--- config.mk ---
export PLATFORM = asap7
export DESIGN_NAME = seg7_mux_driver_flat
export DESIGN_NICKNAME = d
export VERILOG_FILES = /design/src/rtl/seg7_mux_driver_if.sv /design/src/rtl/seg7_mux_driver.sv /design/src/flat_wrapper.sv
export SDC_FILE = /design/constraint.sdc
export NUM_CORES = 1
export LEC_CHECK = 0
export BUFFER_PORTS_ARGS = -buffer_cell BUFx2_ASAP7_75t_R
export CELL_PAD_IN_SITES_DETAIL_PLACEMENT = 1
export CELL_PAD_IN_SITES_GLOBAL_PLACEMENT = 2
export CORE_MARGIN = 0.5
export CORE_UTILIZATION = 42
export CORNER = BC
export DETAILED_ROUTE_END_ITERATION = 10
export GPL_TIMING_DRIVEN = 0
export PLACE_DENSITY_LB_ADDON = 0.1
export SYNTH_ARGS = -nofsm -noshare
export SYNTH_HDL_FRONTEND = slang
export SYNTH_SLANG_ARGS = --single-unit
--- constraint.sdc ---
# times in ps, capacitances in fF
create_clock -name clk -period 280 [get_ports clk]
set_input_delay 14 -clock clk [delete_from_list [all_inputs] [get_ports clk]]
set_output_delay 14 -clock clk [all_outputs]
set_load 2 [all_outputs]
--- src/rtl/seg7_mux_driver_if.sv ---
// Display-side bundle for seg7_mux_driver: binary count in, BCD digits, pin drives and busy flag out.
// The master is the counter/board side; the slave is the display driver.
interface seg7_mux_driver_if;
   logic [6:0] value;
   logic [6:0] seg_out;
   logic [1:0] anode;
   logic [3:0] digit_tens;
   logic [3:0] digit_ones;
   logic       conv_busy;

   modport master (
      output value,
      input  seg_out,
      input  anode,
      input  digit_tens,
      input  digit_ones,
      input  conv_busy
   );

   modport slave (
      input  value,
      output seg_out,
      output anode,
      output digit_tens,
      output digit_ones,
      output conv_busy
   );
endinterface

--- src/rtl/seg7_mux_driver.sv ---
// Binary-to-BCD (sequential double dabble) plus 2-digit multiplexed common-anode 7-segment driver.
// Optional macro LEADING_ZERO_BLANK_EN blanks a zero tens digit instead of showing "0".
module seg7_mux_driver #(
   parameter int REFRESH_DIV  = 50000,
   parameter int BLANK_CYCLES = 500
) (
   input  logic              clk,
   input  logic              rst_n,
   seg7_mux_driver_if.slave  bus
);

   localparam int CNT_W = (REFRESH_DIV > 1) ? $clog2(REFRESH_DIV) : 1;
   localparam logic [CNT_W-1:0] DIV_LAST = CNT_W'(REFRESH_DIV - 1);
   localparam logic [CNT_W-1:0] BLANK_C  = CNT_W'(BLANK_CYCLES);

   typedef enum logic [1:0] {
      ST_IDLE  = 2'd0,
      ST_SHIFT = 2'd1,
      ST_DONE  = 2'd2
   } state_t;

   state_t           state_q, state_d;
   logic [14:0]      sr_q, sr_d;
   logic [2:0]       step_q, step_d;
   logic [6:0]       last_q, last_d;
   logic             ovf_q, ovf_d;
   logic             busy_q, busy_d;
   logic [3:0]       tens_q, tens_d;
   logic [3:0]       ones_q, ones_d;
   logic [CNT_W-1:0] cnt_q, cnt_d;
   logic             sel_q, sel_d;
   logic [6:0]       seg_q, seg_d;
   logic [1:0]       anode_q, anode_d;
   logic [3:0]       disp_s;

   // Shift register layout is {tens[14:11], ones[10:7], binary[6:0]}.
   function automatic logic [14:0] dd_step(input logic [14:0] s);
      logic [3:0] t;
      logic [3:0] o;
      t = (s[14:11] >= 4'd5) ? (s[14:11] + 4'd3) : s[14:11];
      o = (s[10:7]  >= 4'd5) ? (s[10:7]  + 4'd3) : s[10:7];
      return {t[2:0], o, s[6:0], 1'b0};
   endfunction

   function automatic logic [6:0] decode(input logic [3:0] d);
      logic [6:0] r;
      case (d)
         4'h0:    r = 7'h40;
         4'h1:    r = 7'h79;
         4'h2:    r = 7'h24;
         4'h3:    r = 7'h30;
         4'h4:    r = 7'h19;
         4'h5:    r = 7'h12;
         4'h6:    r = 7'h02;
         4'h7:    r = 7'h78;
         4'h8:    r = 7'h00;
         4'h9:    r = 7'h10;
         4'hF:    r = 7'h3F;
         default: r = 7'h7F;
      endcase
      return r;
   endfunction

   // Converter FSM: capture on change, seven add-3/shift steps, then latch digits.
   always_comb begin
      state_d = state_q;
      sr_d    = sr_q;
      step_d  = step_q;
      last_d  = last_q;
      ovf_d   = ovf_q;
      busy_d  = busy_q;
      tens_d  = tens_q;
      ones_d  = ones_q;
      case (state_q)
         ST_IDLE: begin
            if (bus.value != last_q) begin
               sr_d    = {8'd0, bus.value};
               last_d  = bus.value;
               ovf_d   = (bus.value > 7'd99);
               step_d  = 3'd0;
               busy_d  = 1'b1;
               state_d = ST_SHIFT;
            end else begin
               busy_d  = 1'b0;
            end
         end
         ST_SHIFT: begin
            sr_d   = dd_step(sr_q);
            busy_d = 1'b1;
            if (step_q == 3'd6) begin
               step_d  = 3'd0;
               state_d = ST_DONE;
            end else begin
               step_d  = step_q + 3'd1;
            end
         end
         ST_DONE: begin
            busy_d  = 1'b1;
            state_d = ST_IDLE;
            if (ovf_q) begin
               tens_d = 4'hF;
               ones_d = 4'hF;
            end else begin
               tens_d = sr_q[14:11];
               ones_d = sr_q[10:7];
            end
         end
         default: begin
            state_d = ST_IDLE;
            busy_d  = 1'b0;
         end
      endcase
   end

   // Refresh divider, digit select and the registered pin drive values.
   always_comb begin
      cnt_d   = cnt_q + {{(CNT_W-1){1'b0}}, 1'b1};
      sel_d   = sel_q;
      anode_d = 2'b11;
      seg_d   = 7'h7F;
      disp_s  = sel_q ? tens_q : ones_q;
      if (cnt_q == DIV_LAST) begin
         cnt_d = {CNT_W{1'b0}};
         sel_d = ~sel_q;
      end else begin
         sel_d = sel_q;
      end
      if (cnt_q < BLANK_C) begin
         anode_d = 2'b11;
         seg_d   = 7'h7F;
`ifdef LEADING_ZERO_BLANK_EN
      end else if (sel_q && (tens_q == 4'h0)) begin
         anode_d = 2'b11;
         seg_d   = 7'h7F;
`endif
      end else begin
         anode_d = sel_q ? 2'b01 : 2'b10;
         seg_d   = decode(disp_s);
      end
   end

   // State and output registers; reset blanks the display immediately.
   always_ff @(posedge clk or negedge rst_n) begin
      if (!rst_n) begin
         state_q <= ST_IDLE;
         sr_q    <= 15'd0;
         step_q  <= 3'd0;
         last_q  <= 7'd0;
         ovf_q   <= 1'b0;
         busy_q  <= 1'b0;
         tens_q  <= 4'd0;
         ones_q  <= 4'd0;
         cnt_q   <= {CNT_W{1'b0}};
         sel_q   <= 1'b0;
         seg_q   <= 7'h7F;
         anode_q <= 2'b11;
      end else begin
         state_q <= state_d;
         sr_q    <= sr_d;
         step_q  <= step_d;
         last_q  <= last_d;
         ovf_q   <= ovf_d;
         busy_q  <= busy_d;
         tens_q  <= tens_d;
         ones_q  <= ones_d;
         cnt_q   <= cnt_d;
         sel_q   <= sel_d;
         seg_q   <= seg_d;
         anode_q <= anode_d;
      end
   end

   assign bus.seg_out    = seg_q;
   assign bus.anode      = anode_q;
   assign bus.digit_tens = tens_q;
   assign bus.digit_ones = ones_q;
   assign bus.conv_busy  = busy_q;

endmodule

--- src/flat_wrapper.sv ---
// flat-port wrapper written by rule: the top's interface ports become plain ports
module seg7_mux_driver_flat 
#(
   parameter int REFRESH_DIV  = 50000,
   parameter int BLANK_CYCLES = 500
)
  (clk, rst_n, bus_value, bus_seg_out, bus_anode, bus_digit_tens, bus_digit_ones, bus_conv_busy);
  seg7_mux_driver_if bus_i ();
  input  logic clk;
  input  logic rst_n;
  input wire logic [$bits(bus_i.value)-1:0] bus_value;
  output wire logic [$bits(bus_i.seg_out)-1:0] bus_seg_out;
  output wire logic [$bits(bus_i.anode)-1:0] bus_anode;
  output wire logic [$bits(bus_i.digit_tens)-1:0] bus_digit_tens;
  output wire logic [$bits(bus_i.digit_ones)-1:0] bus_digit_ones;
  output wire logic [$bits(bus_i.conv_busy)-1:0] bus_conv_busy;
  assign bus_i.value = bus_value;
  assign bus_seg_out = bus_i.seg_out;
  assign bus_anode = bus_i.anode;
  assign bus_digit_tens = bus_i.digit_tens;
  assign bus_digit_ones = bus_i.digit_ones;
  assign bus_conv_busy = bus_i.conv_busy;
  seg7_mux_driver #(.REFRESH_DIV(REFRESH_DIV), .BLANK_CYCLES(BLANK_CYCLES)) u_core (.clk(clk), .rst_n(rst_n), .bus(bus_i));
endmodule
==> results_dict.tcl, run 1 <==
set metrics [dict create \
    run_status "finished clean" \
    clock-root-buffer "BUFx2" \
    total_number_of_vias 3101 \
    clock-skew-final_ps 3.62 \
    dpl.hpwl_um 570 \
    post-cts-setup-buffer-count 0 \
    hold_path.class "in -> reg" \
    synth_area_um2 47.2 \
    rows 39 \
    design.portCount 27 \
    power_frac_seq_pct 36.5 \
    cts.reportedPaths.clkPinSlew_ps 24 \
    seq_area_frac_synth_pct 50.6 \
    start_kind "flop" \
    max_cap_viols 0 \
    first_global_vias 3101 \
    antenna-diode-count 0 \
    total_clock_buffers_created_by_cts 9 \
    finalSetupViolations 0 \
    core_area_um2 111 \
    global_route_wire_length_before_repair_um 1390 \
    worst_setup_path_end_kind "flop" \
    post_layout_net_count 437 \
    utilization_pct 51.3 \
    cts-resized-gates 0 \
    worst-endpoint-required_ps 313 \
    syn_area_per_cell_um2 0.150 \
    cts_num_sinks 63 \
    portBuffers 26 \
    synthesis.instances 315 \
    static_leakage_nw 27.8 \
    floorplan.die.width_um 11.6 \
    clk-insertion-delay-late_ps 46 \
    die_h_um 11.6 \
    h-tree-depth 3 \
    routed_wirelength_um 799 \
    hold_viol 0 \
    place_inst 481 \
    max-vdd-ir-drop_uv 6940 \
    n_fill_cell 787 \
    setup_total_negative_slack_ps 0 \
    layout_common_cells "BUFx2, DFFASRHQNx1, TIEHIx1" \
    setup_repair_after_global_routing_missed_its_margin "no" \
    layout-drive-gt1-share_pct 29.8 \
    drt_first_iter_violations 50 \
    tritoncts "done" \
    worst_slew_margin_pct 29.9 \
    yosys_synthesis_warning_count 1 \
    sequential_cell_area_um2 23.9 \
    comb_power_share_pct 43.2 \
    finalCritPeriodShare_pct 81.8 \
    int_pwr_uw 840 \
    layoutNonFillerInstCount 511 \
    worstMarginPinSlew_ps 224 \
    die-area_um2 134 \
    drtAntennaViolNets 0 \
    yosys_register_bits 63 \
    drc 0 \
    cts_buffer_depth 2 \
    maximum_number_of_pins_on_one_net_before_global_route_repair 64 \
    async_reset_ff_share_pct 100 \
    p_per_area_nw_per_um2 23300 \
    area_of_the_multi_input_gates_um2 20.4 \
    swShare_pct 36.5 \
    post_detailed_route_wirelength_per_cell_um 1.56 \
    detail_route.vias_per_cell 6.07 \
    postSynth.topFlopCell "DFFASRHQNx1" \
    start_util_pct 42.5 \
    area_growth_syn_to_layout_pct 20.6 \
    gp_congestion 0.508 \
    fmaxAchievable_mhz 4360 \
    power_frac_clock_pct 20.2 \
    overflow 0 \
    detailedRoute.firstPassIterationCount 3 \
    final_critical_path_time_including_i_o_delays_and_setup_ps 229 \
    worstPathArrival_ps 262 \
    switching_power_uw 483 \
    synth_cell_types 28 \
    criticalPathCategory "reg -> reg" \
    slew_viol_final 0 \
    hold_slack_ps 6.56 \
    grtUsageTotal_pct 7.89 \
    worstPathMaxFanout 8 \
]
## synthesized netlist by cell type, types with 11 or more instances
master / number / share of area, %
AND2x2: 11 / 2.0
AND3x1: 12 / 2.2
AO21x1: 30 / 5.6
AOI21x1: 14 / 3.5
BUFx2: 13 / 2.0
DFFASRHQNx1: 63 / 51
INVx1: 41 / 3.8
NAND2x1: 23 / 4.3
OA211x2: 11 / 2.7
OA21x2: 13 / 2.8
OR3x1: 15 / 2.8
XOR2x2: 13 / 4.4
## logic make-up (layout without fill, tap and decap cells)
group,count (synthesis),count (layout),share of synthesized area (%)
compound gates,88,88,19.8
xor+xnor,16,16,5.44
buf+inv,55,111,6.00
flops,63,63,50.6
other cells,1,63,0.0928
simple gates,92,92,18.0
## sequential cells by signal, indices dropped and copies added (netlist names)
| register | cells |
|---|---|
| u_core.bus.anode | 2 |
| u_core.bus.digit_ones | 4 |
| u_core.state_q | 2 |
| u_core.bus.digit_tens | 4 |
| u_core.bus.conv_busy | 1 |
| u_core.bus.seg_out | 7 |
| u_core.sel_q | 1 |
| u_core.step_q | 3 |
| u_core.cnt_q | 16 |
| u_core.sr_q | 15 |
| u_core.last_q | 7 |
| u_core.ovf_q | 1 |
## power groups by stage
stage	Combinational (mW)	Clock (mW)	Sequential [mW]
floorplan	0.498	0	0.483
global placement	0.566	0	0.493
detailed placement	0.571	0	0.495
CTS	0.577	0.272	0.485
global route	0.602	0.282	0.491
finish	0.572	0.268	0.484
## through the flow
step	cell area [um2]	power, mW	setup WS, ps
4_1_cts	56.8	1.33	50.5
3_3_place_gp	54.0	1.06	56.4
5_1_grt	56.8	1.38	44.9
6_report	56.8	1.32	50.8
3_5_place_dp	54.0	1.07	55.5
2_1_floorplan	49.9	0.982	63.4
## worst paths after layout
| check | to | cells after the start | slack (ps) | startpoint |
|---|---|---|---|---|
| max in group asynchronous | u_core.bus.seg_out[0] | 1 | 202 | rst_n |
| min in group asynchronous | u_core.cnt_q[4] | 1 | 7 | rst_n |
| max reg2reg | u_core.cnt_q[15] | 6 | 51 | u_core.cnt_q[0] |
| min | u_core.last_q[1] | 4 | 7 | bus_value[1] |
| min reg2reg | u_core.sr_q[5] | 1 | 39 | u_core.sr_q[5] |
| max | u_core.cnt_q[15] | 6 | 51 | u_core.cnt_q[0] |
## layer usage
layer	GRT usage, %	up-vias	wire [um]
M7	0	-	0
M6	0	0	0
M5	2.72	0	16
M4	2.37	26	34
M3	16.8	71	425
M2	16.8	1778	323
M1	-	1226	-
## layout make-up
| cell class | instances | share of cell area [%] |
|---|---|---|
| Buffer | 14 | 1.82 |
| Clock buffer | 15 | 3.03 |
| Clock inverter | 1 | 0.128 |
| Inverter | 41 | 3.15 |
| Multi-Input combinational cell | 196 | 35.9 |
| Sequential cell | 63 | 42.0 |
| Tap cell | 78 | 4.00 |
| Tie cell | 63 | 4.85 |
| Timing Repair Buffer | 40 | 5.13 |
## timing repair
item / CTS / global route
hold endpoints to repair: 13 / 0
setup endpoints to repair: 0 / 0
hold buffers: 14 / 0
## critical path, cell delays in order (launching register included)
cell and delay (ps):
DFFASRHQNx1 57, OR4x1 30, BUFx3 19, OR4x2 42
OR3x1 27, XOR2x2 26, AND2x4 13
Power figures use the tool's default switching activity.
==> run 2: changes to the inputs <==
Settings changed: CORE_UTILIZATION 42 to 38.
Clock period 280 ps to 190 ps, I/O delays scaled along.
==> results_dict.tcl, run 2 (synthesis results as in run 1) <==
set metrics [dict create \
    worst-endpoint-required_ps 225 \
    worst_slack_ps -4.56 \
    layout_common_cells "DFFASRHQNx1, TIEHIx1, BUFx2" \
    post-route-cell-area_um2 58.8 \
    worstPathArrival_ps 229 \
    worst_setup_path_end_kind "flop" \
    run_status "finished with violations" \
    setup_repair_after_global_routing_missed_its_margin "yes" \
    cts_num_sinks 63 \
    largest_register_ff_count 16 \
    cp.buffers_inverters 0 \
    clock-root-buffer "BUFx4" \
    design.portCount 27 \
    dpl_cell_area_um2 54.2 \
    first_global_vias 3046 \
    hold_viol 0 \
    detailedRoute.firstPassIterationCount 2 \
    drtAntennaViolNets 0 \
    static_leakage_nw 30.5 \
    violations_in_the_final_reports "setup timing" \
    overflow 0 \
    drt_first_iter_violations 69 \
    die-area_um2 147 \
    total_number_of_vias 3187 \
    finalSetupViolations 1 \
    slowest_delay_ps 53 \
    portBuffers 26 \
    path_cells "OR4x1, OR4x2, OR3x1, XOR2x2, AND2x4" \
    worst_slew_margin_pct 31.6 \
    wl_m3_um 434 \
    area_growth_syn_to_layout_pct 24.8 \
    clock-skew-final_ps 2.64 \
    layoutNonFillerInstCount 536 \
    fmaxAchievable_mhz 5140 \
    post_layout_net_count 458 \
    dpl.hpwl_um 584 \
    floorplan.die.width_um 12.1 \
    reg.largest.list "u_core.cnt_q: 16 flops, u_core.sr_q: 15 flops" \
    cts.reportedPaths.clkPinSlew_ps 17 \
    final_critical_path_time_including_i_o_delays_and_setup_ps 195 \
    total_power_consumption_of_the_routed_design_mw 1.96 \
    global_route_wire_length_before_repair_um 1400 \
    slew_viol_final 0 \
    crit_family "simple AND/OR/NAND/NOR gates" \
    grtUsageTotal_pct 7.25 \
    detail_route.vias_per_cell 5.95 \
    cpMaxStageDelayCell "DFFASRHQNx1" \
    finalCritPeriodShare_pct 102 \
    area_of_the_multi_input_gates_um2 20.4 \
    utilization_pct 48.0 \
    place_inst 485 \
    rows 41 \
    h-tree-depth 3 \
    sequential_cell_area_um2 23.9 \
    core_area_um2 123 \
    maximum_number_of_pins_on_one_net_before_global_route_repair 64 \
    start_util_pct 38.5 \
    p_per_area_nw_per_um2 33300 \
    tritoncts "done" \
    n_fill_cell 835 \
    m4_wirelength_from_detailed_routing_um 32 \
    gp_congestion 0.513 \
    worstMarginPinSlew_ps 219 \
    layout-drive-gt1-share_pct 33.9 \
    die_h_um 12.1 \
    antenna-diode-count 0 \
    worstPathMaxFanout 5 \
    total_clock_buffers_created_by_cts 9 \
    m2_wl_um 343 \
    max_cap_viols 0 \
    start_kind "flop" \
    regMostFlops "u_core.cnt_q" \
    hold_path.class "in -> reg" \
    cts_buffer_depth 2 \
    routed_wirelength_um 833 \
    post_detailed_route_wirelength_per_cell_um 1.55 \
    drc 0 \
    max-vdd-ir-drop_uv 8920 \
    clk-insertion-delay-late_ps 46 \
    criticalPathCategory "reg -> reg" \
    pre_cts_slack_ps -31.8 \
]
==> run 2: cell types whose count changed in the layout (fill, tap and decap cells not counted), sizes merged <==
cell | before | now
BUF | 69 | 86
INV | 42 | 46
==> run 2: final cells by class <==
| type | instances | area share [%] |
|---|---|---|
| Multi-Input combinational cell | 196 | 34.7 |
| Sequential cell | 63 | 40.6 |
| Tap cell | 82 | 4.06 |
| Tie cell | 63 | 4.68 |
| Buffer | 12 | 1.76 |
| Inverter | 41 | 3.10 |
| Timing Repair Buffer | 63 | 8.35 |
| Clock inverter | 5 | 0.644 |
| Clock buffer | 11 | 2.08 |
==> run 2: report_power, final <==
| part | total [mW] | switching (mW) | internal (mW) |
|---|---|---|---|
| combinational | 0.882 | 0.425 | 0.457 |
| clock | 0.364 | 0.195 | 0.169 |
| sequential | 0.713 | 0.113 | 0.600 |
==> run 2: metrics by stage <==
stage / TNS (ps) / hold WS [ps]
floorplan: -34.4 / -16.3
global placement: -174 / 28.9
detailed placement: -183 / 28.9
CTS: -9.30 / 1.88
global route: -9.23 / 2.16
finish: -4.56 / 4.27
==> run 2: path summary, 6_finish.rpt <==
kind | startpoint | to | slack, ps | cells after the start
max | u_core.cnt_q[9] | u_core.cnt_q[15] | -5 | 5
min in group asynchronous | rst_n | u_core.cnt_q[4] | 7 | 1
max in group asynchronous | rst_n | u_core.bus.seg_out[1] | 112 | 1
min | bus_value[1] | u_core.last_q[1] | 4 | 4
min reg2reg | u_core.sr_q[1] | u_core.sr_q[1] | 39 | 1
max reg2reg | u_core.cnt_q[9] | u_core.cnt_q[15] | -5 | 5
==> run 2: metal layers <==
metal	part of all wire, %	global-route usage (%)
M2	41	15.9
M3	52	15.0
M4	3.8	1.97
M5	2.6	2.72
M6	0	0
M7	0	0
==> run 2: worst reg2reg max path, stage delays in order (launching register included) <==
cell and delay (ps):
DFFASRHQNx1 53, OR4x1 29, OR4x2 36, OR3x1 26, XOR2x2 26, AND2x4 13
==> run 2: what timing repair did <==
item,CTS,global route
hold endpoints to repair,15,1
pin swaps,4,9
resized for setup,5,6
setup endpoints to repair,18,9
setup buffers,12,10
hold buffers,14,1
==> run 3: changes to the inputs <==
Settings changed: CELL_PAD_IN_SITES_DETAIL_PLACEMENT 1 to not set, CELL_PAD_IN_SITES_GLOBAL_PLACEMENT 2 to not set, CORE_UTILIZATION 38 to 45.
Clock period 190 ps to 240 ps, I/O delays scaled along.
==> results_dict.tcl, run 3 (synthesis results as in run 1) <==
set metrics [dict create \
    run_status "finished clean" \
    worst-endpoint-required_ps 272 \
    final_critical_path_time_including_i_o_delays_and_setup_ps 230 \
    rows 37 \
    area_of_the_multi_input_gates_um2 20.4 \
    static_leakage_nw 27.8 \
    total_clock_buffers_created_by_cts 9 \
    detailedRoute.firstPassIterationCount 3 \
    hold_viol 0 \
    switching_power_uw 558 \
    worstPathArrival_ps 262 \
    power_frac_clock_pct 20.0 \
    wl_m3_um 365 \
    max-vdd-ir-drop_uv 7930 \
    worstPathMaxFanout 8 \
    finalCritPeriodShare_pct 95.8 \
    cts_buffer_depth 2 \
    r2r-end "u_core.cnt_q[15]" \
    global_route_wire_length_before_repair_um 1250 \
    largest_register_ff_count 16 \
    clk-insertion-delay-late_ps 45 \
    reg.largest.list "u_core.cnt_q: 16 flops, u_core.sr_q: 15 flops" \
    n_fill_cell 569 \
    drt_first_iter_violations 67 \
    layout_common_cells "BUFx2, DFFASRHQNx1, TIEHIx1" \
    drtAntennaViolNets 0 \
    criticalPathCategory "reg -> reg" \
    hold_slack_ps 5.20 \
    cts_hold_repair.buffers 14 \
    core_area_um2 101 \
    die_h_um 11.2 \
    routed_wirelength_um 724 \
    sequential_cell_area_um2 23.9 \
    antenna-diode-count 0 \
    start_util_pct 46.5 \
    hold_path.class "in -> async" \
    worstMarginPinSlew_ps 230 \
    slowest_delay_ps 57 \
    regMostFlops "u_core.cnt_q" \
    total_power_consumption_of_the_routed_design_mw 1.53 \
    clock-skew-final_ps 3.97 \
    gp_congestion 0.520 \
    slew_viol_final 0 \
    dpl.hpwl_um 518 \
    int_pwr_uw 977 \
    cpMaxStageDelayCell "DFFASRHQNx1" \
    p_per_area_nw_per_um2 27100 \
    setup_repair_after_global_routing_missed_its_margin "no" \
    cp.buffers_inverters 1 \
    die-area_um2 126 \
    cts-resized-gates 0 \
    post-cts-setup-buffer-count 0 \
    maximum_number_of_pins_on_one_net_before_global_route_repair 64 \
    portBuffers 26 \
    floorplan.die.width_um 11.2 \
    detail_route.vias_per_cell 6.12 \
    depth_of_the_worst_register_to_register_path 6 \
    overflow 0 \
    path_cells "OR4x1, BUFx3, OR4x2, OR3x1, XOR2x2, AND2x4" \
    power_frac_seq_pct 36.8 \
    drc 0 \
    finalSetupViolations 0 \
    m4_wirelength_from_detailed_routing_um 48 \
    design.portCount 27 \
    total_number_of_vias 3105 \
    layout-drive-gt1-share_pct 29.8 \
    start_kind "flop" \
    m2_wl_um 294 \
    swShare_pct 36.4 \
    setup_total_negative_slack_ps 0 \
    grtUsageTotal_pct 7.66 \
    worst_slew_margin_pct 28.0 \
    cts.reportedPaths.clkPinSlew_ps 24 \
    first_global_vias 2895 \
    fmaxAchievable_mhz 4350 \
    comb_power_share_pct 43.2 \
    clock-root-buffer "BUFx2" \
    leading_cell_type_in_the_layout_fill_and_taps_excluded "BUFx2" \
    h-tree-depth 3 \
    post_layout_net_count 437 \
    worst_setup_path_end_kind "flop" \
    ff_to_ff_setup_slack_ps 10 \
    post_detailed_route_wirelength_per_cell_um 1.43 \
    crit_family "simple AND/OR/NAND/NOR gates" \
    r2r_start "u_core.cnt_q[0]" \
    max_cap_viols 0 \
    tritoncts "done" \
    area_growth_syn_to_layout_pct 20.2 \
    cts_num_sinks 63 \
]
==> run 3: cell types whose count changed in the layout (fill, tap and decap cells not counted), sizes merged <==
cell / delta
BUF: -17
INV: -4
==> run 3: metal layers <==
metal  part of all wire (%)  track usage, %
M6                        0               0
M3                       50            15.4
M5                      2.2            2.61
M7                        0               0
M2                       41            18.1
M4                      6.6            1.62
==> run 3: area by class of cell <==
cell class,instances,area share [%]
flip-flops and latches,63,42.1
well taps,74,3.81
multi-input cells,196,36.0
tie cells,63,4.86
plain buffers,14,1.83
repair buffers,40,5.14
clock buffers,15,2.96
clock inverters,1,0.129
inverters,41,3.16
==> run 3: worst max path at each step <==
stage                         start          endpoint  slack [ps]  depth (start not counted)
finish              u_core.cnt_q[0]  u_core.cnt_q[15]          10                          6
global route        u_core.cnt_q[0]  u_core.cnt_q[15]           4                          6
floorplan           u_core.cnt_q[0]  u_core.cnt_q[15]          23                          6
global placement    u_core.cnt_q[0]  u_core.cnt_q[15]          17                          6
CTS                 u_core.cnt_q[0]  u_core.cnt_q[15]          11                          6
detailed placement  u_core.cnt_q[0]  u_core.cnt_q[15]          15                          6
==> run 3: power groups by stage <==
stage          logic [mW]  clock network [mW]  registers, mW
5_1_grt             0.698               0.326          0.572
6_report            0.663               0.307          0.564
3_5_place_dp        0.661                   0          0.576
2_1_floorplan       0.581                   0          0.564
4_1_cts             0.666               0.312          0.565
3_3_place_gp        0.655                   0          0.575
==> run 3: stage by stage <==
stage | setup slack (ps) | instance area (um2) | utilization, % | std cells
after floorplan | 23.4 | 49.9 | - | 377
after global routing | 3.97 | 56.7 | 55.9 | 507
after global placement | 16.7 | 53.9 | 53.2 | 477
after CTS | 10.6 | 56.7 | 55.9 | 507
final | 10.1 | 56.7 | 55.9 | 507
after detailed placement | 15.2 | 53.9 | 53.2 | 477
